### src/rtl/xor_checksum_if.sv
// Handshake bundle for xor_checksum: producer-side beat channel and
// consumer-side result channel. The block itself connects through the slave
// modport. The environment that feeds it and drains it uses master.
interface xor_checksum_if #(
   parameter int WIDTH = 16,
   parameter int CNT_W = 8
);
   logic             in_valid;
   logic             in_ready;
   logic [WIDTH-1:0] in_data;
   logic             in_last;
   logic             out_valid;
   logic             out_ready;
   logic [WIDTH-1:0] out_sum;
   logic             out_parity;
   logic [CNT_W-1:0] out_count;
   logic             out_ovf;

   modport master (
      output in_valid, in_data, in_last, out_ready,
      input  in_ready, out_valid, out_sum, out_parity, out_count, out_ovf
   );

   modport slave (
      input  in_valid, in_data, in_last, out_ready,
      output in_ready, out_valid, out_sum, out_parity, out_count, out_ovf
   );
endinterface

### src/rtl/xor_checksum.sv
// Streaming XOR checksum. It folds every accepted beat of a frame into a
// seeded accumulator and presents sum, parity and a saturating beat count
// one cycle after the last beat. The result is held until the consumer
// takes it. There is no bypass: the next frame starts the cycle after the
// result handshake.
module xor_checksum #(
   parameter int               WIDTH = 16,
   parameter int               CNT_W = 8,
   parameter logic [WIDTH-1:0] SEED  = '0
) (
   input logic           clk,
   input logic           reset,
   xor_checksum_if.slave bus
);

   localparam logic [1:0] IDLE  = 2'd0;
   localparam logic [1:0] ACCUM = 2'd1;
   localparam logic [1:0] HOLD  = 2'd2;

   localparam logic [CNT_W-1:0] CNT_MAX = '1;

   logic [1:0]       state;
   logic [WIDTH-1:0] acc;
   logic [CNT_W-1:0] cnt;
   logic             ovf;

   logic             valid_r;
   logic [WIDTH-1:0] sum_r;
   logic             parity_r;
   logic [CNT_W-1:0] count_r;
   logic             ovf_r;

   logic             in_ready_w;
   logic             accept;
   logic             done;
   logic [WIDTH-1:0] acc_base;
   logic [CNT_W-1:0] cnt_base;
   logic             ovf_base;
   logic [WIDTH-1:0] acc_nxt;
   logic [CNT_W-1:0] cnt_nxt;
   logic             ovf_nxt;

   // in_ready decodes the state register only, so in_valid and out_ready
   // have no combinational path to it.
   assign in_ready_w = (state != HOLD);
   assign accept     = bus.in_valid & in_ready_w;
   assign done       = accept & bus.in_last;

   // Post-update accumulator values. In IDLE the fold restarts from the seed,
   // so the first beat needs no separate clear cycle.
   always_comb begin
      acc_base = (state == IDLE) ? SEED : acc;
      cnt_base = (state == IDLE) ? '0 : cnt;
      ovf_base = (state == IDLE) ? 1'b0 : ovf;
      acc_nxt  = acc_base ^ bus.in_data;
      cnt_nxt  = (cnt_base == CNT_MAX) ? CNT_MAX : cnt_base + CNT_W'(1);
      ovf_nxt  = ovf_base | (cnt_base == CNT_MAX);
   end

   // Frame sequencing: IDLE -> ACCUM on the first beat, -> HOLD on the last
   // beat, and back to IDLE when the result is taken.
   always_ff @(posedge clk or posedge reset) begin
      if (reset) begin
         state <= IDLE;
      end else begin
         case (state)
            IDLE, ACCUM: begin
               if (accept) state <= bus.in_last ? HOLD : ACCUM;
            end
            HOLD: begin
               if (bus.out_ready) state <= IDLE;
            end
            default: state <= IDLE;
         endcase
      end
   end

   // Running checksum and beat count. Both are updated only on an accepted
   // beat, so data presented while in_valid is low never reaches them.
   always_ff @(posedge clk or posedge reset) begin
      if (reset) begin
         acc <= SEED;
         cnt <= '0;
         ovf <= 1'b0;
      end else if (accept) begin
         acc <= acc_nxt;
         cnt <= cnt_nxt;
         ovf <= ovf_nxt;
      end else if (state == HOLD && bus.out_ready) begin
         acc <= SEED;
         cnt <= '0;
         ovf <= 1'b0;
      end
   end

   // Result registers: captured on the last beat's edge and held until the
   // result handshake. The values themselves are left in place after the
   // handshake, because only out_valid is cleared.
   always_ff @(posedge clk or posedge reset) begin
      if (reset) begin
         valid_r  <= 1'b0;
         sum_r    <= '0;
         parity_r <= 1'b0;
         count_r  <= '0;
         ovf_r    <= 1'b0;
      end else if (done) begin
         valid_r  <= 1'b1;
         sum_r    <= acc_nxt;
         parity_r <= ^acc_nxt;
         count_r  <= cnt_nxt;
         ovf_r    <= ovf_nxt;
      end else if (valid_r && bus.out_ready) begin
         valid_r  <= 1'b0;
      end
   end

   assign bus.in_ready   = in_ready_w;
   assign bus.out_valid  = valid_r;
   assign bus.out_sum    = sum_r;
   assign bus.out_parity = parity_r;
   assign bus.out_count  = count_r;
   assign bus.out_ovf    = ovf_r;

endmodule
### src/flat_wrapper.sv
// flat-port wrapper written by rule: the top's interface ports become plain ports
module xor_checksum_flat 
#(
   parameter int               WIDTH = 16,
   parameter int               CNT_W = 8,
   parameter logic [WIDTH-1:0] SEED  = '0
)
  (clk, reset, bus_in_valid, bus_in_data, bus_in_last, bus_out_ready, bus_in_ready, bus_out_valid, bus_out_sum, bus_out_parity, bus_out_count, bus_out_ovf);
  xor_checksum_if #(.WIDTH(WIDTH), .CNT_W(CNT_W)) bus_i ();
  input logic clk;
  input logic reset;
  input wire logic [$bits(bus_i.in_valid)-1:0] bus_in_valid;
  input wire logic [$bits(bus_i.in_data)-1:0] bus_in_data;
  input wire logic [$bits(bus_i.in_last)-1:0] bus_in_last;
  input wire logic [$bits(bus_i.out_ready)-1:0] bus_out_ready;
  output wire logic [$bits(bus_i.in_ready)-1:0] bus_in_ready;
  output wire logic [$bits(bus_i.out_valid)-1:0] bus_out_valid;
  output wire logic [$bits(bus_i.out_sum)-1:0] bus_out_sum;
  output wire logic [$bits(bus_i.out_parity)-1:0] bus_out_parity;
  output wire logic [$bits(bus_i.out_count)-1:0] bus_out_count;
  output wire logic [$bits(bus_i.out_ovf)-1:0] bus_out_ovf;
  assign bus_i.in_valid = bus_in_valid;
  assign bus_i.in_data = bus_in_data;
  assign bus_i.in_last = bus_in_last;
  assign bus_i.out_ready = bus_out_ready;
  assign bus_in_ready = bus_i.in_ready;
  assign bus_out_valid = bus_i.out_valid;
  assign bus_out_sum = bus_i.out_sum;
  assign bus_out_parity = bus_i.out_parity;
  assign bus_out_count = bus_i.out_count;
  assign bus_out_ovf = bus_i.out_ovf;
  xor_checksum #(.WIDTH(WIDTH), .CNT_W(CNT_W), .SEED(SEED)) u_core (.clk(clk), .reset(reset), .bus(bus_i));
endmodule
### config.mk
export PLATFORM = ihp-sg13g2
export DESIGN_NAME = xor_checksum_flat
export DESIGN_NICKNAME = d
export VERILOG_FILES = /design/src/rtl/xor_checksum_if.sv /design/src/rtl/xor_checksum.sv /design/src/flat_wrapper.sv
export SDC_FILE = /design/constraint.sdc
export NUM_CORES = 1
export LEC_CHECK = 0
export BUFFER_PORTS_ARGS = -buffer_cell sg13g2_buf_2
export CORE_MARGIN = 25
export CORE_UTILIZATION = 56
export CTS_CLUSTER_SIZE = 5
export DETAILED_ROUTE_END_ITERATION = 7
export PLACE_DENSITY = 0.79
export SYNTH_ARGS = -nofsm -noshare
export SYNTH_HDL_FRONTEND = slang
export SYNTH_SLANG_ARGS = --single-unit
export TNS_END_PERCENT = 20
### constraint.sdc
create_clock -name clk -period 2 [get_ports clk]
set_clock_uncertainty 0.2 [all_clocks]
set_input_delay 0.2 -clock clk [delete_from_list [all_inputs] [get_ports clk]]
set_output_delay 0.2 -clock clk [all_outputs]
set_load 0.03 [all_outputs]
# ---- Word level (Yosys, flattened, before mapping)
# Index checks and enable logic that the tools add are counted.
dict set report word_totals {
  ff_bits 54
  in_bits 21
  output_inout_bits 28
  elab_cells 44
}
dict set report op_classes {
  n_addsub 1
  n_eq_ne 6
  muxes 16
  n_bitwise 4
  reduce_logical 8
}
# op n
set ops {}
lappend ops {{two-way mux 16 bit} 3}
lappend ops {{two-way mux 8 bit} 4}
lappend ops {{XOR reduction 16 bit} 1}
lappend ops {{XOR 16 bit} 1}
lappend ops {{adder 8 x 1 -> 8 bit (second input constant)} 1}
lappend ops {{== test 8 bit (second input constant)} 1}
lappend ops {{two-way mux 2 bit} 3}
lappend ops {{two-way mux 1 bit} 5}
lappend ops {{inequality test 2 bit (second input constant)} 2}
lappend ops {{one-hot mux 2 bit (2 select lines)} 1}
lappend ops {{nonzero test 2 bit} 2}
lappend ops {{bitwise AND 1 bit} 2}
lappend ops {{== test 2 x 1 -> 1 bit (second input constant)} 1}
lappend ops {{== test 2 bit (second input constant)} 1}
lappend ops {{logical AND 1 bit} 2}
lappend ops {{zero test 2 bit} 1}
lappend ops {{inequality test 2 x 1 -> 1 bit (second input constant)} 1}
lappend ops {{AND reduction 2 bit} 1}
lappend ops {{OR reduction 2 bit} 1}
lappend ops {{bitwise OR 1 bit} 1}

# ---- Depth between registers and ports, before layout
# Gate-level depths: netlist of the first run.
dict set report depth {
  ltp_word 5
  ltp_mapped 8
  ltp_nobuf 6
}

# ---- Least setup slack after synthesis of the first run
# Ideal clock, no wire load.
dict set report synth_path {
  kind {reg-to-reg}
  start {register u_core.state[0]}
  end {register u_core.count_r[0] (netlist: u_core.bus.out_count[0])}
  setup_time_ps 123
  t_arrival_ps 1060
  t_required_ps 1677
  setup_slack_ps 616
  stages_incl_launch_ff 9
  n_path_buf 4
  synth_period_minus_slack_ps 1384
  path_cell_list {dfrbpq_1 -> buf_8 -> nand2b_1 -> and2_1 -> buf_4 -> nand2_2 -> buf_2 -> buf_2 -> o21ai_1}
}
dict set report synth_via {
  elab_cells_between_ends 8
  classes_between {add/sub: 1; eq/ne: 2; mux: 2; bitwise: 2; reduce/logical: 1}
}
# element line
set synth_lines {}
lappend synth_lines {{start: declaration} xor_checksum.sv:22} ;# logic [1:0] state;
lappend synth_lines {{start signal: assignment} xor_checksum.sv:68} ;# if (accept) state <= bus.in_last ? HOLD : ACCUM;
lappend synth_lines {{inequality test 2 bit} xor_checksum.sv:45} ;# assign in_ready_w = (state != HOLD);
lappend synth_lines {{net bus_in_ready} flat_wrapper.sv:16} ;# output wire logic [$bits(bus_i.in_ready)-1:0] bus_in_ready;
lappend synth_lines {{bitwise AND 1 bit} xor_checksum.sv:46} ;# assign accept = bus.in_valid & in_ready_w;
lappend synth_lines {{bitwise AND 1 bit} xor_checksum.sv:47} ;# assign done = accept & bus.in_last;
lappend synth_lines {{end signal: assignment} xor_checksum.sv:110} ;# count_r <= cnt_nxt;
lappend synth_lines {{end: declaration} xor_checksum.sv:30} ;# logic [CNT_W-1:0] count_r;
# The timed path passes the listed nets, and every way through them passes these cells.
# A chain may end at the register's enable or synchronous reset.

# ---- Final worst setup path of the first run
dict set report layout_path {
  start {register u_core.cnt[1]}
  end {register u_core.count_r[5] (netlist: u_core.bus.out_count[5])}
}
dict set report layout_via {
  elab_chain_len 3
  elab_cells_between_ends 4
  classes_between {add/sub: 1; eq/ne: 1; mux: 2}
}
# element line
set layout_rtl {}
lappend layout_rtl {{start: declaration} xor_checksum.sv:24} ;# logic [CNT_W-1:0] cnt;
lappend layout_rtl {{start signal: assignment} xor_checksum.sv:87} ;# cnt <= cnt_nxt;
lappend layout_rtl {{two-way mux 8 bit *} xor_checksum.sv:53} ;# cnt_base = (state == IDLE) ? '0 : cnt;
lappend layout_rtl {{adder 8 x 1 -> 8 bit or == test 8 bit (tied branches)} xor_checksum.sv:56} ;# cnt_nxt = (cnt_base == CNT_MAX) ? CNT_MAX : cnt_base + CNT_W'(1);
lappend layout_rtl {{two-way mux 8 bit *} xor_checksum.sv:56}
# Every way passes the cells marked *; elsewhere a longest branch is shown, timed or not.

==> results of run 1 <==
-- report_power, final --
group | switching, mW | total (mW) | internal (mW)
Combinational | 0.485 | 0.852 | 0.367
Clock | 0.228 | 0.397 | 0.169
Sequential | 0.119 | 1.84 | 1.72
Total | 0.833 | 3.09 | 2.26
-- state kept, by name, summed over array words and instances, names as in the netlist --
| name | count |
|---|---|
| u_core.bus.out_ovf | 1 |
| u_core.cnt | 8 |
| u_core.bus.out_sum | 16 |
| u_core.state | 2 |
| u_core.ovf | 1 |
| u_core.bus.out_parity | 1 |
| u_core.acc | 16 |
| u_core.bus.out_count | 8 |
| u_core.bus.out_valid | 1 |
-- worst max path at each step --
stage                                          to           from  slack (ns)  cells after the start
after floorplan                     u_core.acc[0]          reset        0.45                      1
after global placement    u_core.bus.out_count[5]  u_core.cnt[1]        0.46                      7
after detailed placement  u_core.bus.out_count[5]  u_core.cnt[1]        0.36                      7
after CTS                 u_core.bus.out_count[4]  u_core.cnt[1]        0.34                      7
after global routing      u_core.bus.out_count[5]  u_core.cnt[1]        0.18                      7
final                     u_core.bus.out_count[5]  u_core.cnt[1]        0.30                      7
-- cell type report --
class | count | area (µm²)
Inverter | 8 | 43.55
Clock inverter | 2 | 10.89
Clock buffer | 9 | 130.6
Sequential cell | 54 | 2645
Fill cell | 527 | 3642
Multi-Input combinational cell | 300 | 3065
Timing Repair Buffer | 106 | 996.1
-- per-layer routing --
layer / up-vias / share of wire (%) / wire length [µm]
Metal1: 1542 / - / -
Metal2: 1325 / 51 / 5759
Metal3: 73 / 46 / 5249
Metal4: 0 / 3.4 / 387
Metal5: - / 0 / 0
-- synth_stat cells --
library cell	instances	area [µm²]
a21o_1	2	25.40
a21oi_1	23	208.7
a21oi_2	3	43.55
a221oi_1	1	14.52
a22oi_1	2	21.70
and2_1	6	54.43
and4_1	16	232.2
buf_1	19	137.9
buf_2	4	36.29
buf_4	2	29.03
buf_8	3	70.76
dfrbpq_1	54	2645
inv_1	8	43.55
mux2_1	2	36.29
nand2_1	49	355.6
nand2_2	1	10.89
nand2b_1	2	18.14
nand3_1	5	45.36
nand3b_1	16	203.2
nand4_1	1	10.89
nor2_1	26	188.7
nor2b_1	15	136.1
nor3_1	19	172.4
nor4_2	1	21.77
o21ai_1	56	508.0
or2_1	4	36.29
or2_2	1	10.89
or3_1	1	12.70
xnor2_1	28	406.4
xor2_1	20	290.3
-- per-stage QoR --
stage	area, µm²	hold WS, ns
after floorplan	6027	0.08036
after global placement	6505	0.07205
after detailed placement	6505	0.07560
after CTS	6891	0.007351
after global routing	6891	0.01184
final	6891	0.02394
-- critical path, stage by stage (launching register included) --
cell and delay [ns]:
dfrbpq_1 0.27, nand3_1 0.26, nor4_2 0.25, and2_1 0.20, buf_1 0.16, a21oi_2 0.06
o21ai_1 0.06, mux2_1 0.11
-- what timing repair did --
| item | 4_1_cts | 5_1_grt |
|---|---|---|
| setup endpoints to repair | 0 | 0 |
| endpoints found under the hold margin | 15 | 0 |
| hold buffers | 15 | 0 |
-- cells by family (layout without fill, tap and decap cells) --
family | Yosys count | in the layout
simple gates | 163 | 163
compound gates | 87 | 87
flops | 54 | 54
xor+xnor | 48 | 48
buf+inv | 36 | 125
mux | 2 | 2
==> summary.txt, run 1 <==
Detailed routing
  • Antenna-violating nets left: 0
  • Overall via count from detail_route: 2940
  • Starting DRC count in detailed routing: around 210
  • Residual DRC count: 0
  • Detailed-router iteration count before antenna repair: 4
  • Wirelength, routed: 11.40 mm
  • Vias per inst: 6.138
  • Wire per inst: 23.79 µm

Floorplanning
  • Row Count: 27
  • Initial core utilization: 57.23%
  • Number of I/O pins: 49
  • Die area: 23640 µm²
  • Placeable core area: between 10000 and 15000 µm²
  • Tapcells inserted: 0
  • Vertical extent of the die: 153.7 µm
  • Horizontal die dimension: 153.7 µm

Setup path
  • Critical Path Source Type: register
  • Capture instance of the worst register-to-register path: u_core.bus.out_count[5]
  • Reg2Reg Setup Slack: 0.30 ns
  • Type of destination of the critical path: register
  • Maximum net fanout on the critical path: 8
  • Data arrival time of the critical path: 1.62 ns
  • Worst r2r path cells: 7
  • CP required: 1.92 ns
  • Worst reg2reg startpoint: u_core.cnt[1]
  • Critical path start-end classification: register to register

STA
  • Number of setup violations in the final report: 0
  • Transition time of the tightest slew-check pin: 0.2883 ns
  • Max-slew headroom at the worst pin: 88.50%
  • Setup repair after global routing missed its margin: no
  • Hold violation count in the final report: 0
  • Number of max-fanout violations in the final report: 0
  • Final Max Slew Viols: 0
  • Worst setup margin: 0.3007 ns
  • Post-route setup TNS: 0 ns
  • Peak clock frequency supported by timing: 588.5 MHz
  • Final critical-path required period: 1.699 ns
  • Fraction of the cycle the final worst path needs: 84.96%

Flow run
  • Max-cap viol count: 0

Power and ir drop
  • Total power: about 3 mW
  • Leakage Power: ~270 nW
  • Largest vdd supply drop: 9.684 mV
  • Pwr per Cell Area: 448.7 nW/µm²

Logic synthesis
  • Yosys warning total: 1
  • Flops & latches, synth: 54
  • Mux share of post-synthesis cell area: 0.6021%
  • Sequential fraction of the synthesis area: a little over two fifths
  • Parity-gate share of the synthesized area counting xor and xnor cells: 11.56%
  • Post-synthesis area per instance: 15.45 µm²
  • Synth Instances: 390
  • Largest family of logic cells by synthesized area: simple AND/OR/NAND/NOR gates
  • Share of the synthesized area in compound gates (AO/OA/AOI/OAI): 13.64%
  • Post-synthesis net count: 411
  • Post-synthesis cell area: 6027 µm²
  • Basic-gate share of the synthesized area counting and, or, nand and nor cells: 25.05%
  • Distinct cell type count of the synthesized netlist: 30

GRT
  • Number of antenna violations at the first check in global routing: 0
  • GR Layer Usage Metal3: 10.37%
  • Pin count of the biggest net entering global routing: 9
  • Metal4 track demand over resource in global routing: 0.05765%
  • Total routing usage reported by global routing: 6.794%
  • Total congestion overflow after global routing: 0
  • Vias in the first global route: 2939
  • Metal2 demand-to-capacity share in global routing: 17.58%
  • Wire length of the first global-routing pass: between 15 and 20 mm
  • Layer with the highest usage: Metal2

CTS
  • Worst-skew pair later-pin latency: 0.24 ns
  • Cell at the root of the clock tree: buf_4
  • TritonCTS buffer count: 9
  • CTS tree: built
  • CTS H-Tree Depth: 3
  • Post-cts repair resize count: 0
  • Clock input transition at the sequential cells of the worst setup and hold paths: 0.05 ns
  • Clock buffer depth: 2
  • Postcts setup bufs: 0
  • Clock sinks: 54

Placement
  • HPWL Detailed: 8.847 mm
  • Number of port buffers: 48
  • Gpl congestion: approximately 0.5
  • Worst slack at placement: about 0.36 ns
  • Cell Count Post-Placement: 453

Min path
  • Startpoint of the lowest-slack hold path: bus_in_valid
  • Number of cells on the worst hold path: 3
  • Worst hold path endpoint: u_core.acc[4]
  • Hold crit path type: input pin to register

Cells and area
  • Share of cells above drive strength 1: a little over an eighth
  • Total number of nets in the final design: 500
  • Most used cells in the layout excluding fill and tap cells: 56 x o21ai_1, 54 x dfrbpq_1, 50 x buf_2
  • Antenna diode instance count: 0
  • Share of the core filled with cells: between 60% and 70%
  • Synth-to-Final Area Change: 14.33%
  • Finished Layout Cells: 479
  • Most common cell after layout, fill and taps aside: o21ai_1

Status
  • Result of the run: finished, final reports clean
No activity file was read; power rests on OpenSTA's default activity.
==> run 2, diff against run 1 <==
==> constraint.sdc (replaced) <==
create_clock -name clk -period 1.76 [get_ports clk]
set_clock_uncertainty 0.2 [all_clocks]
set_input_delay 0.176 -clock clk [delete_from_list [all_inputs] [get_ports clk]]
set_output_delay 0.176 -clock clk [all_outputs]
set_load 0.03 [all_outputs]
==> run 2 against run 1 <==
Die area unchanged. Final area rose by 0.71%. Flip-flop and latch count did not move. Critical path depth increased by 1. Non-clock buffer count rose by 3. Sequential share of layout area shrank 0.27 points. Highest routed layer is now Metal5.
==> summary.txt, run 2 (synthesis results as in run 1) <==
Power and ir drop
  • Leakage Power: 264.0 nW
  • Largest vdd supply drop: 4.926 mV
  • Pwr per Cell Area: 509.2 nW/µm²

Floorplanning
  • Die area: approximately 24000 µm²
  • Row Count: 27
  • Placeable core area: 10530 µm²
  • Horizontal die dimension: 153.7 µm
  • Vertical extent of the die: 153.7 µm
  • Tapcells inserted: 0
  • Number of I/O pins: ~50
  • Initial core utilization: 57.23%

CTS
  • Clock sinks: 54
  • Cell at the root of the clock tree: buf_4
  • Worst-skew pair later-pin latency: 0.23 ns
  • TritonCTS buffer count: 9
  • Clock buffer depth: 2
  • Post-cts repair resize count: 0
  • CTS H-Tree Depth: 3
  • CTS tree: built
  • Clock input transition at the sequential cells of the worst setup and hold paths: approximately 0.050 ns

Detailed routing
  • Residual DRC count: 0
  • Starting DRC count in detailed routing: 287
  • Vias per inst: 6.164
  • Antenna-violating nets left: 0
  • Detailed-router iteration count before antenna repair: 4
  • Wire per inst: 24.55 µm
  • Overall via count from detail_route: about 3.0k
  • Wirelength, routed: ~12 mm

Placement
  • Gpl congestion: around 0.5
  • Number of port buffers: 48
  • HPWL Detailed: between 9 and 10 mm
  • Worst slack at placement: roughly 0.24 ns

Min path
  • Hold crit path type: input pin to asynchronous set/reset pin

Setup path
  • Reg2Reg Setup Slack: 0.21 ns
  • Critical path origin: bus_in_data[4]
  • Data arrival time of the critical path: between 1 and 1.5 ns
  • Worst r2r path cells: 7
  • Critical Path Source Type: input pin
  • Type of destination of the critical path: register
  • Crit path max-delay cell type: dlygate4sd3_1
  • Library cell appearing most often on the critical path: xnor2_1
  • Largest stage delay on the critical path: 0.36 ns
  • Capture instance of the worst register-to-register path: u_core.bus.out_sum[5]
  • Critical path start-end classification: input pin to register
  • Maximum net fanout on the critical path: 5
  • CP required: 1.68 ns
  • Cells along the critical path: dlygate4sd3_1 > buf_2 > xnor2_1 > xnor2_1 > xnor2_1 > xor2_1 > and4_1 > or3_1
  • Capturing instance or port of the critical path: u_core.bus.out_parity
  • Worst reg2reg startpoint: u_core.state[1]

Cells and area
  • Most common cell after layout, fill and taps aside: o21ai_1
  • Share of cells above drive strength 1: 13.90%
  • Synth-to-Final Area Change: 15.14%
  • Total number of nets in the final design: 503
  • Most used cells in the layout excluding fill and tap cells: 56 x o21ai_1, 54 x dfrbpq_1, 51 x buf_2
  • Antenna diode instance count: 0

GRT
  • Total routing usage reported by global routing: 6.932%
  • GR Layer Usage Metal3: about 10%
  • Metal2 demand-to-capacity share in global routing: 18.26%
  • Number of antenna violations at the first check in global routing: 0
  • Vias in the first global route: 2962
  • Total congestion overflow after global routing: 0
  • Wire length of the first global-routing pass: roughly 19 mm
  • Metal4 track demand over resource in global routing: 0.1537%
  • Layer with the highest usage: Metal2
  • Pin count of the biggest net entering global routing: 9

STA
  • Max-slew headroom at the worst pin: 89.07%
  • Transition time of the tightest slew-check pin: 0.2740 ns
  • Final Max Slew Viols: 0
  • Peak clock frequency supported by timing: roughly 640 MHz
  • Number of max-fanout violations in the final report: 0
  • Worst setup margin: 0.1929 ns
  • Post-route setup TNS: 0 ns
  • Fraction of the cycle the final worst path needs: between 80% and 90%
  • Number of setup violations in the final report: 0
  • Setup repair after global routing missed its margin: no
  • Hold violation count in the final report: 0
  • Final critical-path required period: 1.567 ns

Flow run
  • Max-cap viol count: 0

Status
  • Result of the run: finished, final reports clean
## run 2: cell types whose count changed in the layout (fill, tap and decap cells not counted), sizes merged
cell         before  now
buf             100  101
dlygate4sd3      15   17
## run 2: how the worst min path moves through the flow
stage,start,to,slack (ns),cells after the start
2_1_floorplan,u_core.acc[14],u_core.acc[14],0.08,2
3_3_place_gp,u_core.bus.out_ovf,u_core.bus.out_ovf,0.07,2
3_5_place_dp,u_core.bus.out_sum[11],u_core.bus.out_sum[11],0.08,2
4_1_cts,reset,u_core.bus.out_sum[3],0.06,2
5_1_grt,reset,u_core.bus.out_sum[2],0.07,2
6_report,reset,u_core.bus.out_sum[2],0.07,2
## run 2: metrics by stage
step           util [%]  std cells  area (µm²)  power [mW]  hold WS (ns)
2_1_floorplan         -        390        6027       2.784       0.08036
3_3_place_gp      61.91        454        6521       3.041       0.07132
3_5_place_dp      61.91        454        6521       3.078       0.07502
4_1_cts           65.89        482        6940       3.546       0.05966
5_1_grt           65.89        482        6940       3.704       0.06531
6_report          65.89        482        6940       3.534       0.06763
## run 2: report_power, final
group          internal [mW]  switching (mW)
Sequential              1.96           0.137
Clock                  0.192           0.259
Combinational          0.419           0.568
## run 2: layout make-up
type | count | area [µm²]
Multi-Input combinational cell | 300 | 3065
Timing Repair Buffer | 109 | 1045
Fill cell | 526 | 3593
Clock buffer | 9 | 130.6
Inverter | 8 | 43.55
Sequential cell | 54 | 2645
Clock inverter | 2 | 10.89
## run 2: critical path, delay by kind of cell
| kind | cells | cell delay, ns |
|---|---|---|
| XOR/XNOR | 4 | 0.60 |
| AND/OR/NAND/NOR | 2 | 0.24 |
| buffers and inverters | 2 | 0.46 |
## run 2: routing by layer
metal   wire length [µm]  vias to the layer above  share of wire, %
Metal4               451                        6               3.8
Metal2              6144                     1337                52
Metal5                51                        -              0.43
Metal3              5186                       73                44
Metal1                 -                     1555                 -
## run 2: timing repair
item                      4_1_cts  5_1_grt
hold endpoints to repair       17        0
setup buffers                   0        0
hold buffers                   17        0
==> run 3, diff against run 2 <==
--- a/config.mk
+++ b/config.mk
@@ -5,12 +5,13 @@
 export SDC_FILE = /design/constraint.sdc
 export NUM_CORES = 1
 export LEC_CHECK = 0
+export ABC_AREA = 1
 export BUFFER_PORTS_ARGS = -buffer_cell sg13g2_buf_2
 export CORE_MARGIN = 25
 export CORE_UTILIZATION = 56
 export CTS_CLUSTER_SIZE = 5
 export DETAILED_ROUTE_END_ITERATION = 7
-export PLACE_DENSITY = 0.79
+export PLACE_DENSITY = 0.81
 export SYNTH_ARGS = -nofsm -noshare
 export SYNTH_HDL_FRONTEND = slang
 export SYNTH_SLANG_ARGS = --single-unit
==> run 3 against run 2 <==
Core utilization rose by 2.4 points. Largest cell class is now registers. Critical path depth is 3 higher. Register-to-register slack worse by 0.11 ns. Sequential power about the same. Largest power group unchanged. Highest routed layer unchanged. Hold slack worse by 0.055 ns. Sequential share of layout area rose by 4.9 points. Flip-flop and latch count unchanged.
==> summary.txt, run 3 <==
STA
  • Max-slew headroom at the worst pin: 90.47%
  • Final critical-path required period: 1.662 ns
  • Peak clock frequency supported by timing: about 600 MHz
  • Number of max-fanout violations in the final report: 0
  • Transition time of the tightest slew-check pin: 0.2389 ns
  • Number of setup violations in the final report: 0
  • Final Max Slew Viols: 0
  • Worst setup margin: 0.09751 ns
  • Hold violation count in the final report: 0
  • Fraction of the cycle the final worst path needs: 94.46%

Cells and area
  • Antenna diode instance count: 0
  • Share of cells above drive strength 1: around 17%
  • Layout Cell Area excl Fill: ~6000 µm²
  • Synth-to-Final Area Change: 18.61%
  • Most used cells in the layout excluding fill and tap cells: 81 x nand2_1, 52 x dfrbpq_1, 51 x buf_2
  • Most common cell after layout, fill and taps aside: nand2_1
  • Total number of nets in the final design: 447
  • Share of the core filled with cells: 68.28%

Placement
  • Gpl congestion: 0.4925
  • Worst slack at placement: ~0.12 ns
  • HPWL Detailed: 7.362 mm
  • Placed cell area: roughly 5800 µm²
  • Number of port buffers: 48

GRT
  • Total congestion overflow after global routing: 0
  • Number of antenna violations at the first check in global routing: 0
  • Wire length of the first global-routing pass: 15.28 mm
  • Vias in the first global route: 2469
  • Pin count of the biggest net entering global routing: 9
  • Total routing usage reported by global routing: 6.234%

Floorplanning
  • Die area: 21410 µm²
  • Horizontal die dimension: 146.3 µm
  • Number of I/O pins: 49
  • Tapcells inserted: 0
  • Vertical extent of the die: 146.3 µm
  • Row Count: 25
  • Placeable core area: between 9000 and 10000 µm²
  • Initial core utilization: 57.57%

Logic synthesis
  • Post-synthesis area per instance: approximately 16 µm²
  • Dominant cells by area after synthesis: dfrbpq_1 51%, nand2_1 12%, xnor2_1 9.8%
  • Sequential fraction of the synthesis area: 50.91%
  • Cell with the most instances after synthesis: nand2_1
  • Post-synthesis net count: between 300 and 400
  • Flops & latches, synth: 54
  • Flip-flop cell with the highest count after synthesis: dfrbpq_1
  • Yosys warning total: 1
  • Area share of the leading cell type in the synthesized netlist: around half
  • Post-synthesis cell area: 5196 µm²
  • Leading cell types by count after synthesis: 84 x nand2_1, 54 x dfrbpq_1, 45 x o21ai_1
  • Cell taking the most area after synthesis: dfrbpq_1
  • Distinct cell type count of the synthesized netlist: 22
  • Synth Instances: roughly 320

CTS
  • CTS tree: built
  • Clock buffer depth: 2
  • Clock sinks: 54
  • Cell at the root of the clock tree: buf_4
  • Clock input transition at the sequential cells of the worst setup and hold paths: 0.06 ns
  • Worst-skew pair later-pin latency: 0.24 ns
  • CTS H-Tree Depth: 3
  • TritonCTS buffer count: 9

Setup path
  • Type of destination of the critical path: register
  • Worst r2r path cells: 11
  • Critical path start-end classification: register to register
  • Data arrival time of the critical path: around 1.6 ns
  • Maximum net fanout on the critical path: 6
  • CP required: 1.66 ns
  • Critical path origin: u_core.state[1]
  • Critical Path Source Type: register
  • Worst reg2reg startpoint: u_core.state[1]

Detailed routing
  • Wire per inst: 22.27 µm
  • Overall via count from detail_route: approximately 2.4k
  • Wirelength, routed: 9.489 mm
  • Starting DRC count in detailed routing: 133
  • Antenna-violating nets left: 0
  • Detailed-router iteration count before antenna repair: 4
  • Vias per inst: 5.577
  • Residual DRC count: 0

Power and ir drop
  • Leakage Power: 210.4 nW
  • Pwr per Cell Area: approximately 570 nW/µm²
  • Total power: 3.542 mW
  • Largest vdd supply drop: 5.065 mV

Status
  • Result of the run: finished, final reports clean

Flow run
  • Max-cap viol count: 0

Min path
  • Startpoint of the lowest-slack hold path: bus_in_data[4]
  • Hold crit path type: input pin to register
  • Number of cells on the worst hold path: 3
[run 3: cell type report]
type	count	area, µm²
Timing Repair Buffer	101	921.7
Clock inverter	2	10.89
Clock buffer	9	130.6
Fill cell	467	2863
Multi-Input combinational cell	226	2266
Inverter	34	185.1
Sequential cell	54	2649
[run 3: per-layer routing]
metal	wire, µm	vias to the layer above	global-route usage [%]	share of wire, %
Metal1	-	1265	-	-
Metal2	5191	1070	15.98	55
Metal3	4124	39	9.686	43
Metal4	169	2	0	1.8
Metal5	3	-	0	0.032
[run 3: where the power goes]
part	internal, mW	switching, mW
registers	1.99	0.0822
clock network	0.192	0.258
logic	0.429	0.590
total	2.61	0.930
[run 3: cells by family after synthesis]
group | share of synthesized area [%]
compound gates | 8.484
buf+inv | 5.761
mux | 4.539
flops | 50.91
xor+xnor | 12.01
simple gates | 18.30
[run 3: worst paths after layout]
path                                     endpoint  slack, ns
max reg2reg                         u_core.cnt[5]        0.1
min                         u_core.bus.out_sum[4]       0.01
min reg2reg                         u_core.acc[5]       0.10
min in group asynchronous         u_core.state[0]       0.02
max                                 u_core.cnt[5]        0.1
max in group asynchronous  u_core.bus.out_sum[15]       0.87
[run 3: repair_timing]
item / CTS / global route
gates resized for setup: 0 / 8
setup buffers: 0 / 15
hold buffers: 5 / 3
endpoints found under the hold margin: 4 / 3
endpoints found under the setup margin: 0 / 4
[run 3: stage by stage]
| stage | setup TNS (ns) | cells | hold slack, ns |
|---|---|---|---|
| floorplan | 0 | 324 | 0.05705 |
| global placement | 0 | 392 | 0.07788 |
| detailed placement | 0 | 392 | 0.08012 |
| CTS | 0 | 408 | 0.004312 |
| global route | -0.03608 | 426 | 0.003263 |
| finish | 0 | 426 | 0.01300 |
[run 3: critical path: stages (launching register included)]
cell and delay (ns):
dfrbpq_2 0.21, nor2_2 0.08, nor2_2 0.10, nand3_1 0.17
nand2b_1 0.14, nand2b_2 0.14, nor2b_2 0.09, nand3_1 0.09
buf_1 0.12, o21ai_1 0.07, nand2_1 0.07, o21ai_1 0.05
